File: config.mk
export PLATFORM = asap7
export DESIGN_NAME = mul_arbiter
export DESIGN_NICKNAME = d
export VERILOG_FILES = /design/src/rtl/mul_arbiter.sv
export SDC_FILE = /design/constraint.sdc
export NUM_CORES = 1
export LEC_CHECK = 0
export ABC_AREA = 1
export BUFFER_PORTS_ARGS = -buffer_cell BUFx4_ASAP7_75t_R
export CELL_PAD_IN_SITES_DETAIL_PLACEMENT = 1
export CELL_PAD_IN_SITES_GLOBAL_PLACEMENT = 2
export CORE_MARGIN = 3
export CORE_UTILIZATION = 30
export CORNER = WC
export DETAILED_ROUTE_END_ITERATION = 10
export GPL_TIMING_DRIVEN = 0
export PLACE_DENSITY = 0.92
export SETUP_SLACK_MARGIN = 2.0
export SLEW_MARGIN = 20
export SYNTH_ARGS = -nofsm -noshare
export SYNTH_HDL_FRONTEND = slang
export SYNTH_SLANG_ARGS = --single-unit
File: constraint.sdc
# times in ps, capacitances in fF
create_clock -name clk -period 930 [get_ports clk]
set_input_delay 46.5 -clock clk [delete_from_list [all_inputs] [get_ports clk]]
set_output_delay 46.5 -clock clk [all_outputs]
set_load 2 [all_outputs]
File: src/rtl/mul_arbiter.sv
// Round-robin arbiter/sequencer sharing one en/ack multiplier among NUM_REQ requesters.
// Optional WAIT-state timeout abort is built when MUL_ARB_TIMEOUT_EN is defined.
module mul_arbiter #(
    parameter int unsigned NUM_REQ = 4,
    parameter int unsigned DW      = 8,
    parameter int unsigned TIMEOUT = 15
) (
    input  logic                  clk,
    input  logic                  rst,
    input  logic [NUM_REQ-1:0]    req,
    input  logic [NUM_REQ*DW-1:0] req_a,
    input  logic [NUM_REQ*DW-1:0] req_b,
    output logic [NUM_REQ-1:0]    gnt,
    output logic [NUM_REQ-1:0]    done,
    output logic [2*DW-1:0]       result,
    output logic                  err,
    output logic                  mul_en,
    output logic [DW-1:0]         mul_a,
    output logic [DW-1:0]         mul_b,
    input  logic                  mul_ack,
    input  logic [2*DW-1:0]       mul_out
);

    localparam int unsigned IW = (NUM_REQ > 1) ? $clog2(NUM_REQ) : 1;
    localparam logic [NUM_REQ-1:0] ONE_HOT0 = NUM_REQ'(1);

    typedef enum logic [1:0] {StIdle, StIssue, StWait, StDone} state_e;

    state_e        state;
    logic [IW-1:0] ptr;
    logic [IW-1:0] owner;
    logic [IW-1:0] win;
    logic          win_valid;
    logic [IW-1:0] ptr_next;

    // First set request bit searching upward from ptr, wrapping at NUM_REQ.
    always_comb begin
        win       = ptr;
        win_valid = 1'b0;
        for (int unsigned k = 0; k < NUM_REQ; k++) begin
            int unsigned idx;
            idx = (int'(ptr) + k) % NUM_REQ;
            if (!win_valid && req[idx]) begin
                win_valid = 1'b1;
                win       = IW'(idx);
            end
        end
    end

    assign ptr_next = (owner == IW'(NUM_REQ - 1)) ? '0 : owner + 1'b1;

`ifdef MUL_ARB_TIMEOUT_EN
    localparam int unsigned CW = $clog2(TIMEOUT + 1);
    logic [CW-1:0] cnt;
`else
    logic [31:0] unused_timeout;
    assign unused_timeout = TIMEOUT;
    assign err = 1'b0;
`endif

    always_ff @(posedge clk) begin
        if (rst) begin
            state  <= StIdle;
            ptr    <= '0;
            owner  <= '0;
            gnt    <= '0;
            done   <= '0;
            result <= '0;
            mul_en <= 1'b0;
            mul_a  <= '0;
            mul_b  <= '0;
`ifdef MUL_ARB_TIMEOUT_EN
            cnt    <= '0;
            err    <= 1'b0;
`endif
        end else begin
            unique case (state)
                StIdle: begin
                    if (win_valid) begin
                        owner  <= win;
                        gnt    <= ONE_HOT0 << win;
                        mul_en <= 1'b1;
                        mul_a  <= req_a[int'(win)*DW +: DW];
                        mul_b  <= req_b[int'(win)*DW +: DW];
                        state  <= StIssue;
                    end
                end
                StIssue: begin
                    mul_en <= 1'b0;
`ifdef MUL_ARB_TIMEOUT_EN
                    cnt    <= '0;
`endif
                    state  <= StWait;
                end
                StWait: begin
                    if (mul_ack) begin
                        result <= mul_out;
                        done   <= ONE_HOT0 << owner;
                        state  <= StDone;
                    end
`ifdef MUL_ARB_TIMEOUT_EN
                    // Abort on the TIMEOUT-th WAIT cycle without an ack.
                    else if (cnt == CW'(TIMEOUT - 1)) begin
                        result <= '0;
                        done   <= ONE_HOT0 << owner;
                        err    <= 1'b1;
                        state  <= StDone;
                    end else begin
                        cnt <= cnt + 1'b1;
                    end
`endif
                end
                StDone: begin
                    done  <= '0;
                    gnt   <= '0;
`ifdef MUL_ARB_TIMEOUT_EN
                    err   <= 1'b0;
`endif
                    ptr   <= ptr_next;
                    state <= StIdle;
                end
                default: state <= StIdle;
            endcase
        end
    end

endmodule

==> results of run 1 <==
## Yosys cell counts (all sizes together), types with 2 or more instances
master  count  share of area [%]
NAND3      19                6.3
AND2       10                1.7
AOI21      41                9.5
INV        79                7.0
DFFHQN     47                 27
BUF        46                7.8
OAI21      42                9.8
OA21       23                4.7
AND3       18                3.1
OA211      17                3.9
XOR2        2               0.64
AO32        4               0.93
AO21       17                3.0
NAND2      59                 11
NOR2       13                2.4
## worst max-delay path by stage
stage	startpoint	to	cells after the start
final	ptr[0]	mul_a[0]	13
after global routing	ptr[0]	mul_b[6]	13
after CTS	ptr[0]	mul_a[0]	13
after detailed placement	ptr[0]	mul_a[0]	13
after global placement	ptr[0]	mul_a[7]	12
after floorplan	ptr[0]	mul_b[6]	14
## final cells by class
cell class | instances | area, um2
inverters | 79 | 3.499
well taps | 94 | 2.741
repair buffers | 128 | 13.03
flip-flops and latches | 47 | 13.71
clock buffers | 6 | 0.9477
clock inverters | 2 | 0.1458
tie cells | 1 | 0.04374
multi-input cells | 269 | 29.09
fillers | 1101 | 96.68
plain buffers | 46 | 3.893
## metrics by stage
step / total power [mW] / area (um2) / cells / setup WS [ps]
after floorplan: 0.1610 / 50.23 / 442 / 394.5
after global placement: 0.1932 / 65.93 / 663 / 348.0
after detailed placement: 0.1947 / 65.93 / 663 / 342.6
after CTS: 0.2271 / 67.10 / 672 / 333.6
after global routing: 0.2349 / 67.10 / 672 / 304.8
final: 0.2246 / 67.10 / 672 / 335.7
## worst max-delay path, cell delays in order, from the launching register on
cell,delay (ps)
DFFHQNx1,97
BUFx6f,45
INVx3,29
NAND2x1,24
INVx1,19
OAI21x1,17
NAND2x1,47
NOR3x1,52
AOI22x1,60
BUFx2,79
OAI21x1,27
NAND2x1,27
AOI21x1,21
AOI21x1,22
## sequential cells by signal, summed over array words and instances (netlist names)
| register | count |
|---|---|
| done | 4 |
| gnt | 4 |
| mul_a | 8 |
| mul_b | 8 |
| mul_en | 1 |
| owner | 2 |
| ptr | 2 |
| result | 16 |
| state | 2 |
## cell families (layout without fill, tap and decap cells)
family / after synthesis / count (layout) / synth area share (%)
compound gates: 146 / 146 / 32.42
xor+xnor: 3 / 3 / 0.9579
buf+inv: 125 / 261 / 14.72
flops: 47 / 47 / 27.29
other cells: 1 / 1 / 0.08708
simple gates: 120 / 120 / 24.53
## power by group
part | internal, mW | switching (mW)
logic | 0.0560 | 0.0676
registers | 0.0620 | 0.00475
clock network | 0.0168 | 0.0165
## layer usage
layer	up-vias	share of wire [%]
M1	1678	-
M2	2170	38
M3	222	38
M4	43	20
M5	0	4.3
M6	0	0
M7	-	0
## what timing repair did
item	4_1_cts	5_1_grt
hold endpoints to repair	1	0
hold buffers	1	0
setup endpoints to repair	0	0
==> impl_metrics.csv, run 1 <==
group,metric,value,unit
outcome,outcome,"complete, no violations",
setup_path,rrSetupSlack,336,ps
global_routing,grt_use_m4,5.493,%
global_routing,grt_pass1_vias,4091,
timing,fin_tns_setup,0,ps
timing,fin_crit_sh,63.90,%
setup_path,critPathLaunchType,"register",
cts,cts_root_buffer,"BUFx4",
global_routing,groute.usage.overall,5.284,%
cts,cts_tree,"built",
setup_path,path_class,"register to register",
timing,rsz0062_at_grt,"no",
hold_path,hp-start,"req_b[9]",
timing,period_needed,594.3,ps
route,ant_nets,0,
route,first_pass_iters,4,
route,wl,1556,um
final_layout,final_common_cell,"BUFx4",
setup_path,r2r_end,"mul_a[0]",
logic_synthesis,ys_types,28,
final_layout,drive_gt1_share,41.87,%
die,dieArea,358.7,um2
global_routing,grtUsagem3,8.539,%
setup_path,crit_required,995,ps
cts,h-tree-depth,2,
global_routing,grt_max_degree,16,
global_routing,use_m2,10.72,%
setup_path,critPathMaxFanout,10,
logic_synthesis,async_flop_share,0,%
power,cellPowerDensity,3347,nW/um2
route,routed_via_density,6.121,
setup_path,crit-reg2reg-launch,"ptr[0]",
cts,cts.repair.resized,0,
timing,setup_violations,0,
timing,holdWs,22.62,ps
place,dp.final_hpwl,1339,um
route,wl_m4,304,um
die,boundaryPins,129,
cts,postCtsSetupBuffers,0,
cts,clock_path_buffers,2,
setup_path,reg2reg_depth,13,
timing,relSlewSlack,62.95,%
route,m3_length,599,um
cts,cts_sinks,47,
timing,clock_skew,6.041,ps
final_layout,nNetsFinal,664,
cts,clk-insertion-delay-late,86,ps
power,p_leak,875.7,nW
logic_synthesis,yosysWarnings,1,
cts,clk_pin_slew,44,ps
route,drt-initial-drc-count,35,
die,die_w,18.94,um
place,gp_congestion,0.5401,
logic_synthesis,synth_fp_nets,529,
global_routing,grt_overflow,0,
die,core.rowCount,47,
final_layout,n_antenna_cell,0,
cts,cts-buffers-inserted,5,
logic_synthesis,seq_area_frac_synth,27.29,%
route,drc,0,
final_layout,layout_common_cells,"BUFx4 (132), INVx1 (77), NAND2x1 (56), DFFHQNx1 (47), OAI21x1 (42)",
timing,hold_viol,0,
logic_synthesis,synth_area,50.23,um2
route,wl_per_cell,2.315,um
power,irDropWorstVdd,0.0007762,V
hold_path,hold_class,"primary input to register",
final_layout,area_growth,33.59,%
global_routing,grt_pass1_wl,2383,um
hold_path,holdPathStages,4,
logic_synthesis,dominantRegCellSynth,"DFFHQNx1",
timing,slew_viol_final,0,
logic_synthesis,syn_area_per_cell,0.1136,um2
hold_path,min_to,"mul_b[1]",
die,design.core.area,163.8,um2
setup_path,cp-end-kind,"register",
global_routing,gr-max-usage-layer,"M2",
job,cap_violations,0,
timing,worst_pin_slew,118.6,ps
die,die_h,18.94,um
logic_synthesis,ys_ff_latch,47,
route,drt-m2-wl,584,um
place,port_buffers,127,
final_layout,fin_util,40.97,%
timing,fmax,1.683,GHz
setup_path,arrival,659,ps
die,start_util,30.67,%
route,dr_total_vias,4113,
logic_synthesis,syn_inst,442,
No activity file was read; power rests on OpenSTA's default activity.
==> inputs of run 2 (changes only) <==
--- a/config.mk
+++ b/config.mk
@@ -10,11 +10,11 @@
 export CELL_PAD_IN_SITES_DETAIL_PLACEMENT = 1
 export CELL_PAD_IN_SITES_GLOBAL_PLACEMENT = 2
 export CORE_MARGIN = 3
-export CORE_UTILIZATION = 30
+export CORE_UTILIZATION = 28
 export CORNER = WC
 export DETAILED_ROUTE_END_ITERATION = 10
 export GPL_TIMING_DRIVEN = 0
-export PLACE_DENSITY = 0.92
+export PLACE_DENSITY = 0.9
 export SETUP_SLACK_MARGIN = 2.0
 export SLEW_MARGIN = 20
 export SYNTH_ARGS = -nofsm -noshare
==> constraint.sdc (replaced) <==
# times in ps, capacitances in fF
create_clock -name clk -period 500 [get_ports clk]
set_input_delay 25 -clock clk [delete_from_list [all_inputs] [get_ports clk]]
set_output_delay 25 -clock clk [all_outputs]
set_load 2 [all_outputs]
==> run 2 against run 1 <==
Global-route usage rose by 0.27 points. Largest power group unchanged. Clock power increased by 91%. Critical path type unchanged. The flow now finishes with violations (setup timing). Maximum frequency is 8.6% higher. Sequential cell count is the same. Clock skew grew 0.82 ps. Sequential power increased by 85%. Non-clock buffer count rose by 61.
==> impl_metrics.csv, run 2 (same netlist as run 1, synthesis figures left out) <==
group,metric,value,unit
outcome,outcome,"finished, violations left",
outcome,violations,"setup timing",
setup_path,crit_required,568,ps
route,m3_length,771,um
global_routing,groute.usage.overall,5.557,%
final_layout,fin_util,43.26,%
timing,worst_pin_slew,88.24,ps
route,ant_nets,0,
route,dr_total_vias,4527,
final_layout,largestRegisters,"result: 16 flops, mul_a: 8 flops, mul_b: 8 flops",
timing,clock_skew,6.861,ps
global_routing,grt_max_degree,17,
die,die_w,19.39,um
power,cellPowerDensity,6233,nW/um2
route,drt-m2-wl,632,um
final_layout,fill_cells,1126,
final_layout,n_antenna_cell,0,
cts,h-tree-depth,2,
timing,setup_ws,-47.18,ps
setup_path,path_class,"register to register",
setup_path,cp_top_family,"buffers and inverters",
die,dieArea,376.1,um2
route,wl_per_cell,2.390,um
hold_path,hold_class,"primary input to register",
place,port_buffers,127,
setup_path,cp_num_buf_inv,4,
cts,cts_sinks,47,
timing,relSlewSlack,72.42,%
cts,cts_tree,"built",
setup_path,max_stage_delay,97,ps
timing,hold_viol,0,
timing,holdWs,3.383,ps
route,routed_via_density,6.159,
final_layout,multi_input_area,30.11,um2
route,wl_m4,165,um
global_routing,grt_pass1_vias,4639,
setup_path,reg2reg_depth,12,
die,die_h,19.39,um
final_layout,largest_register_ffs,16,
final_layout,seq_area,13.71,um2
setup_path,critical_path_depth,12,
setup_path,crit_chain,"BUFx6f, XOR2x2, OAI21x1, NAND2x2, BUFx6f, NOR3x2, BUFx6f, NAND3x2, BUFx6f, AND3x1, OAI21x1, AOI21x1",
die,boundaryPins,129,
cts,clk-insertion-delay-late,87,ps
route,wl,1757,um
place,gp_congestion,0.5487,
final_layout,area_growth,48.88,%
timing,setup_violations,22,
timing,fin_crit_sh,109.4,%
die,start_util,29.06,%
die,core.rowCount,48,
timing,period_needed,547.2,ps
timing,fmax,1.828,GHz
setup_path,cp_slowest_cell,"DFFHQNx1",
place,place_ws,-83.49,ps
timing,slew_viol_final,0,
power,irDropWorstVdd,0.001947,V
cts,clock_path_buffers,2,
cts,cts-buffers-inserted,5,
final_layout,layout_common_cells,"BUFx4 (132), INVx1 (72), BUFx2 (69), NAND2x1 (47), DFFHQNx1 (47)",
setup_path,critPathLaunchType,"register",
setup_path,cp-end-kind,"register",
setup_path,cp_common_cell,"BUFx6f",
route,first_pass_iters,4,
timing,rsz0062_at_grt,"yes",
final_layout,regMostFlops,"result",
final_layout,nNetsFinal,725,
final_layout,final_common_cell,"BUFx4",
route,drc,0,
hold_path,holdPathStages,5,
cts,cts_root_buffer,"BUFx4",
global_routing,grt_overflow,0,
global_routing,grt_pass1_wl,2616,um
route,drt-initial-drc-count,61,
power,p_leak,1031,nW
place,dp.final_hpwl,1422,um
final_layout,drive_gt1_share,50.39,%
setup_path,critPathMaxFanout,10,
die,design.core.area,172.9,um2
job,cap_violations,0,
cts,clk_pin_slew,45,ps
setup_path,arrival,615,ps
run 2: what timing repair did:
action	4_1_cts	5_1_grt
setup endpoints to repair	23	23
pin swaps	16	7
setup buffers	28	5
endpoints found under the hold margin	12	1
hold buffers	24	1
gates resized for setup	46	11
gates cloned	4	0
run 2: metal layers:
layer,track usage [%],up-vias
M5,3.867,2
M4,2.682,106
M1,-,1798
M3,10.37,212
M6,0,0
M2,10.44,2409
M7,0,-
run 2: final timing paths:
check                                from  endpoint  slack (ps)
worst max-delay path               ptr[0]  mul_a[1]         -47
worst min-delay path            req_b[24]  mul_b[0]           3
worst max register to register     ptr[0]  mul_a[1]         -47
worst min register to register   mul_a[7]  mul_a[7]          97
run 2: power by group:
part           switching (mW)  internal, mW
combinational           0.142         0.135
clock                  0.0320        0.0318
sequential            0.00900         0.115
run 2: area by class of cell:
class	instances	share of cell area (%)
Tap cell	96	3.743
Sequential cell	47	18.33
Buffer	46	6.395
Multi-Input combinational cell	269	40.26
Clock buffer	6	1.267
Tie cell	1	0.05849
Clock inverter	2	0.5264
Timing Repair Buffer	189	24.61
Inverter	79	4.816
run 2: per-stage QoR:
stage                     cells  setup TNS, ps  instance area, um2  total power, mW
final                       735         -880.0               74.78           0.4661
after global routing        735          -1350               74.78           0.4848
after CTS                   729         -793.8               73.92           0.4634
after detailed placement    665          -1626               66.44           0.3677
after global placement      665          -1436               66.44           0.3640
after floorplan             442         -441.7               50.68           0.3033
run 2: worst register-to-register path, delay by kind of cell, from the launching register on:
family / cells / stage delay [ps]
AO/OA/AOI/OAI: 3 / 65
XOR/XNOR: 1 / 59
buffers and inverters: 4 / 161
flip-flops: 1 / 97
AND/OR/NAND/NOR: 4 / 144
==> inputs of run 3 (changes only) <==
--- a/config.mk
+++ b/config.mk
@@ -10,11 +10,11 @@
 export CELL_PAD_IN_SITES_DETAIL_PLACEMENT = 1
 export CELL_PAD_IN_SITES_GLOBAL_PLACEMENT = 2
 export CORE_MARGIN = 3
-export CORE_UTILIZATION = 28
+export CORE_UTILIZATION = 30
 export CORNER = WC
 export DETAILED_ROUTE_END_ITERATION = 10
 export GPL_TIMING_DRIVEN = 0
-export PLACE_DENSITY = 0.9
+export PLACE_DENSITY = 0.92
 export SETUP_SLACK_MARGIN = 2.0
 export SLEW_MARGIN = 20
 export SYNTH_ARGS = -nofsm -noshare
==> constraint.sdc (replaced) <==
# times in ps, capacitances in fF
create_clock -name clk -period 600 [get_ports clk]
set_input_delay 30 -clock clk [delete_from_list [all_inputs] [get_ports clk]]
set_output_delay 30 -clock clk [all_outputs]
set_load 2 [all_outputs]
==> run 3 against run 2 <==
The flow now finishes without violations. Wire length fell by 11%. Critical path depth rose by 1. Utilization down 1.7 points. Sequential power down 16%. Via count is 9.4% lower. Combinational power shrank 29%. Register-to-register slack better by 81 ps. Non-clock buffer count decreased by 53. Cell area decreased by 8.9%. First-iteration DRC count down 15%. Critical endpoint is now mul_a[2].
==> impl_metrics.csv, run 3 (same netlist as run 1, synthesis figures left out) <==
group,metric,value,unit
timing,setup_ws,33.79,ps
global_routing,grt_pass1_vias,4091,
place,dp.cells,663,
timing,worst_pin_slew,98.47,ps
final_layout,area_growth,35.59,%
route,drc,0,
power,cellPowerDensity,5188,nW/um2
power,clockPowerShare,14.6,%
route,routed_via_density,6.032,
final_layout,largestRegisters,"result: 16 flops, mul_a: 8 flops, mul_b: 8 flops",
timing,rsz0062_at_grt,"no",
die,die_h,18.94,um
final_layout,largest_register_ffs,16,
final_layout,layout_common_cells,"BUFx4 (132), INVx1 (75), NAND2x1 (53), DFFHQNx1 (47), OAI21x1 (42)",
route,first_pass_iters,4,
power,p_seq_share,29.3,%
route,wl_per_cell,2.297,um
die,dieArea,358.7,um2
outcome,outcome,"complete, no violations",
global_routing,grt_overflow,0,
setup_path,critPathLaunchType,"register",
setup_path,crit_required,684,ps
final_layout,nNetsFinal,672,
route,drt-m2-wl,596,um
cts,cts-buffers-inserted,5,
route,m3_length,600,um
timing,slew_viol_final,0,
timing,setup_violations,0,
timing,fin_crit_sh,94.37,%
final_layout,final_common_cell,"BUFx4",
timing,fin_tns_setup,0,ps
route,dr_total_vias,4102,
place,placement.cell_area,65.93,um2
final_layout,n_antenna_cell,0,
timing,clock_skew,5.852,ps
cts,h-tree-depth,2,
cts,cts_sinks,47,
job,cap_violations,0,
setup_path,cp-end-kind,"register",
timing,fmax,1.766,GHz
final_layout,final_cells,680,
place,place_ws,12.62,ps
global_routing,grt_max_degree,16,
die,die_w,18.94,um
global_routing,groute.usage.overall,5.284,%
power,p_int,212.7,uW
power,irDropWorstVdd,0.001206,V
global_routing,grt_pass1_wl,2383,um
cts,cts_tree,"built",
power,p_leak,896.5,nW
setup_path,reg2reg_depth,13,
final_layout,fin_util,41.58,%
timing,relSlewSlack,69.23,%
hold_path,hold_class,"primary input to register",
die,start_util,30.67,%
route,drt-initial-drc-count,52,
timing,holdWs,5.885,ps
place,gp_congestion,0.5401,
route,wl,1562,um
die,core.rowCount,47,
place,port_buffers,127,
cts,clock_path_buffers,2,
power,p_sw,139.7,uW
setup_path,path_class,"register to register",
power,finalPower,353.3,uW
final_layout,drive_gt1_share,43.69,%
timing,hold_viol,0,
cts,clk-insertion-delay-late,86,ps
hold_path,holdPathStages,4,
place,dp.final_hpwl,1339,um
die,design.core.area,163.8,um2
timing,period_needed,566.2,ps
route,ant_nets,0,
final_layout,fill_cells,1099,
power,p_comb_share,56.0,%
setup_path,critPathMaxFanout,10,
die,boundaryPins,129,
final_layout,final_area,68.10,um2
route,wl_m4,297,um
power,power.share.switching,39.53,%
setup_path,arrival,650,ps
final_layout,regMostFlops,"result",
cts,cts_root_buffer,"BUFx4",
cts,clk_pin_slew,44,ps
==> run 3: changes by cell type in the layout (fill, tap and decap cells not counted), sizes merged <==
| cell | change |
|---|---|
| CKINVDC | -1 |
| BUF | -53 |
| INV | +1 |
==> run 3: power by group through the flow <==
stage,Clock (mW),Sequential [mW],Combinational [mW]
after global placement,0,0.107,0.192
after detailed placement,0,0.107,0.194
after CTS,0.0527,0.104,0.195
after global routing,0.0550,0.105,0.210
final,0.0517,0.104,0.198
after floorplan,0,0.106,0.143
==> run 3: timing repair <==
item                                    CTS  global route
endpoints found under the setup margin    0            17
hold buffers                              1             0
resized for setup                         0            11
setup buffers                             0             8
endpoints found under the hold margin     1             0
==> run 3: layer usage <==
metal | part of all wire [%] | track usage [%]
M5 | 4.3 | 1.549
M6 | 0 | 0
M3 | 38 | 8.539
M2 | 38 | 10.72
M7 | 0 | 0
M4 | 19 | 5.493
==> run 3: final timing paths <==
path              startpoint  endpoint  slack (ps)
hold reg to reg     mul_a[6]  mul_a[6]          99
setup / recovery      ptr[0]  mul_a[2]          34
hold / removal     req_b[12]  mul_b[4]           6
setup reg to reg      ptr[0]  mul_a[2]          34
==> run 3: layout make-up <==
class / count / area, um2 / area share (%)
clock inverters: 2 / 0.1458 / 0.2141
clock buffers: 6 / 0.9477 / 1.392
tie cells: 1 / 0.04374 / 0.06423
inverters: 79 / 3.543 / 5.202
well taps: 94 / 2.741 / 4.025
plain buffers: 46 / 3.951 / 5.802
flip-flops and latches: 47 / 13.71 / 20.12
repair buffers: 136 / 13.71 / 20.12
multi-input cells: 269 / 29.32 / 43.05
==> run 3: critical path, stage by stage (launching register included) <==
cell and delay [ps]:
DFFHQNx1 95, BUFx6f 43, XOR2x2 68, OAI21x1 30, NAND2x2 36, NOR2x2 34
NAND3x2 45, NOR2x1 38, INVx1 24, OAI21x1 21, BUFx6f 38, BUFx6f 41
AOI21x1 24, AOI21x1 18
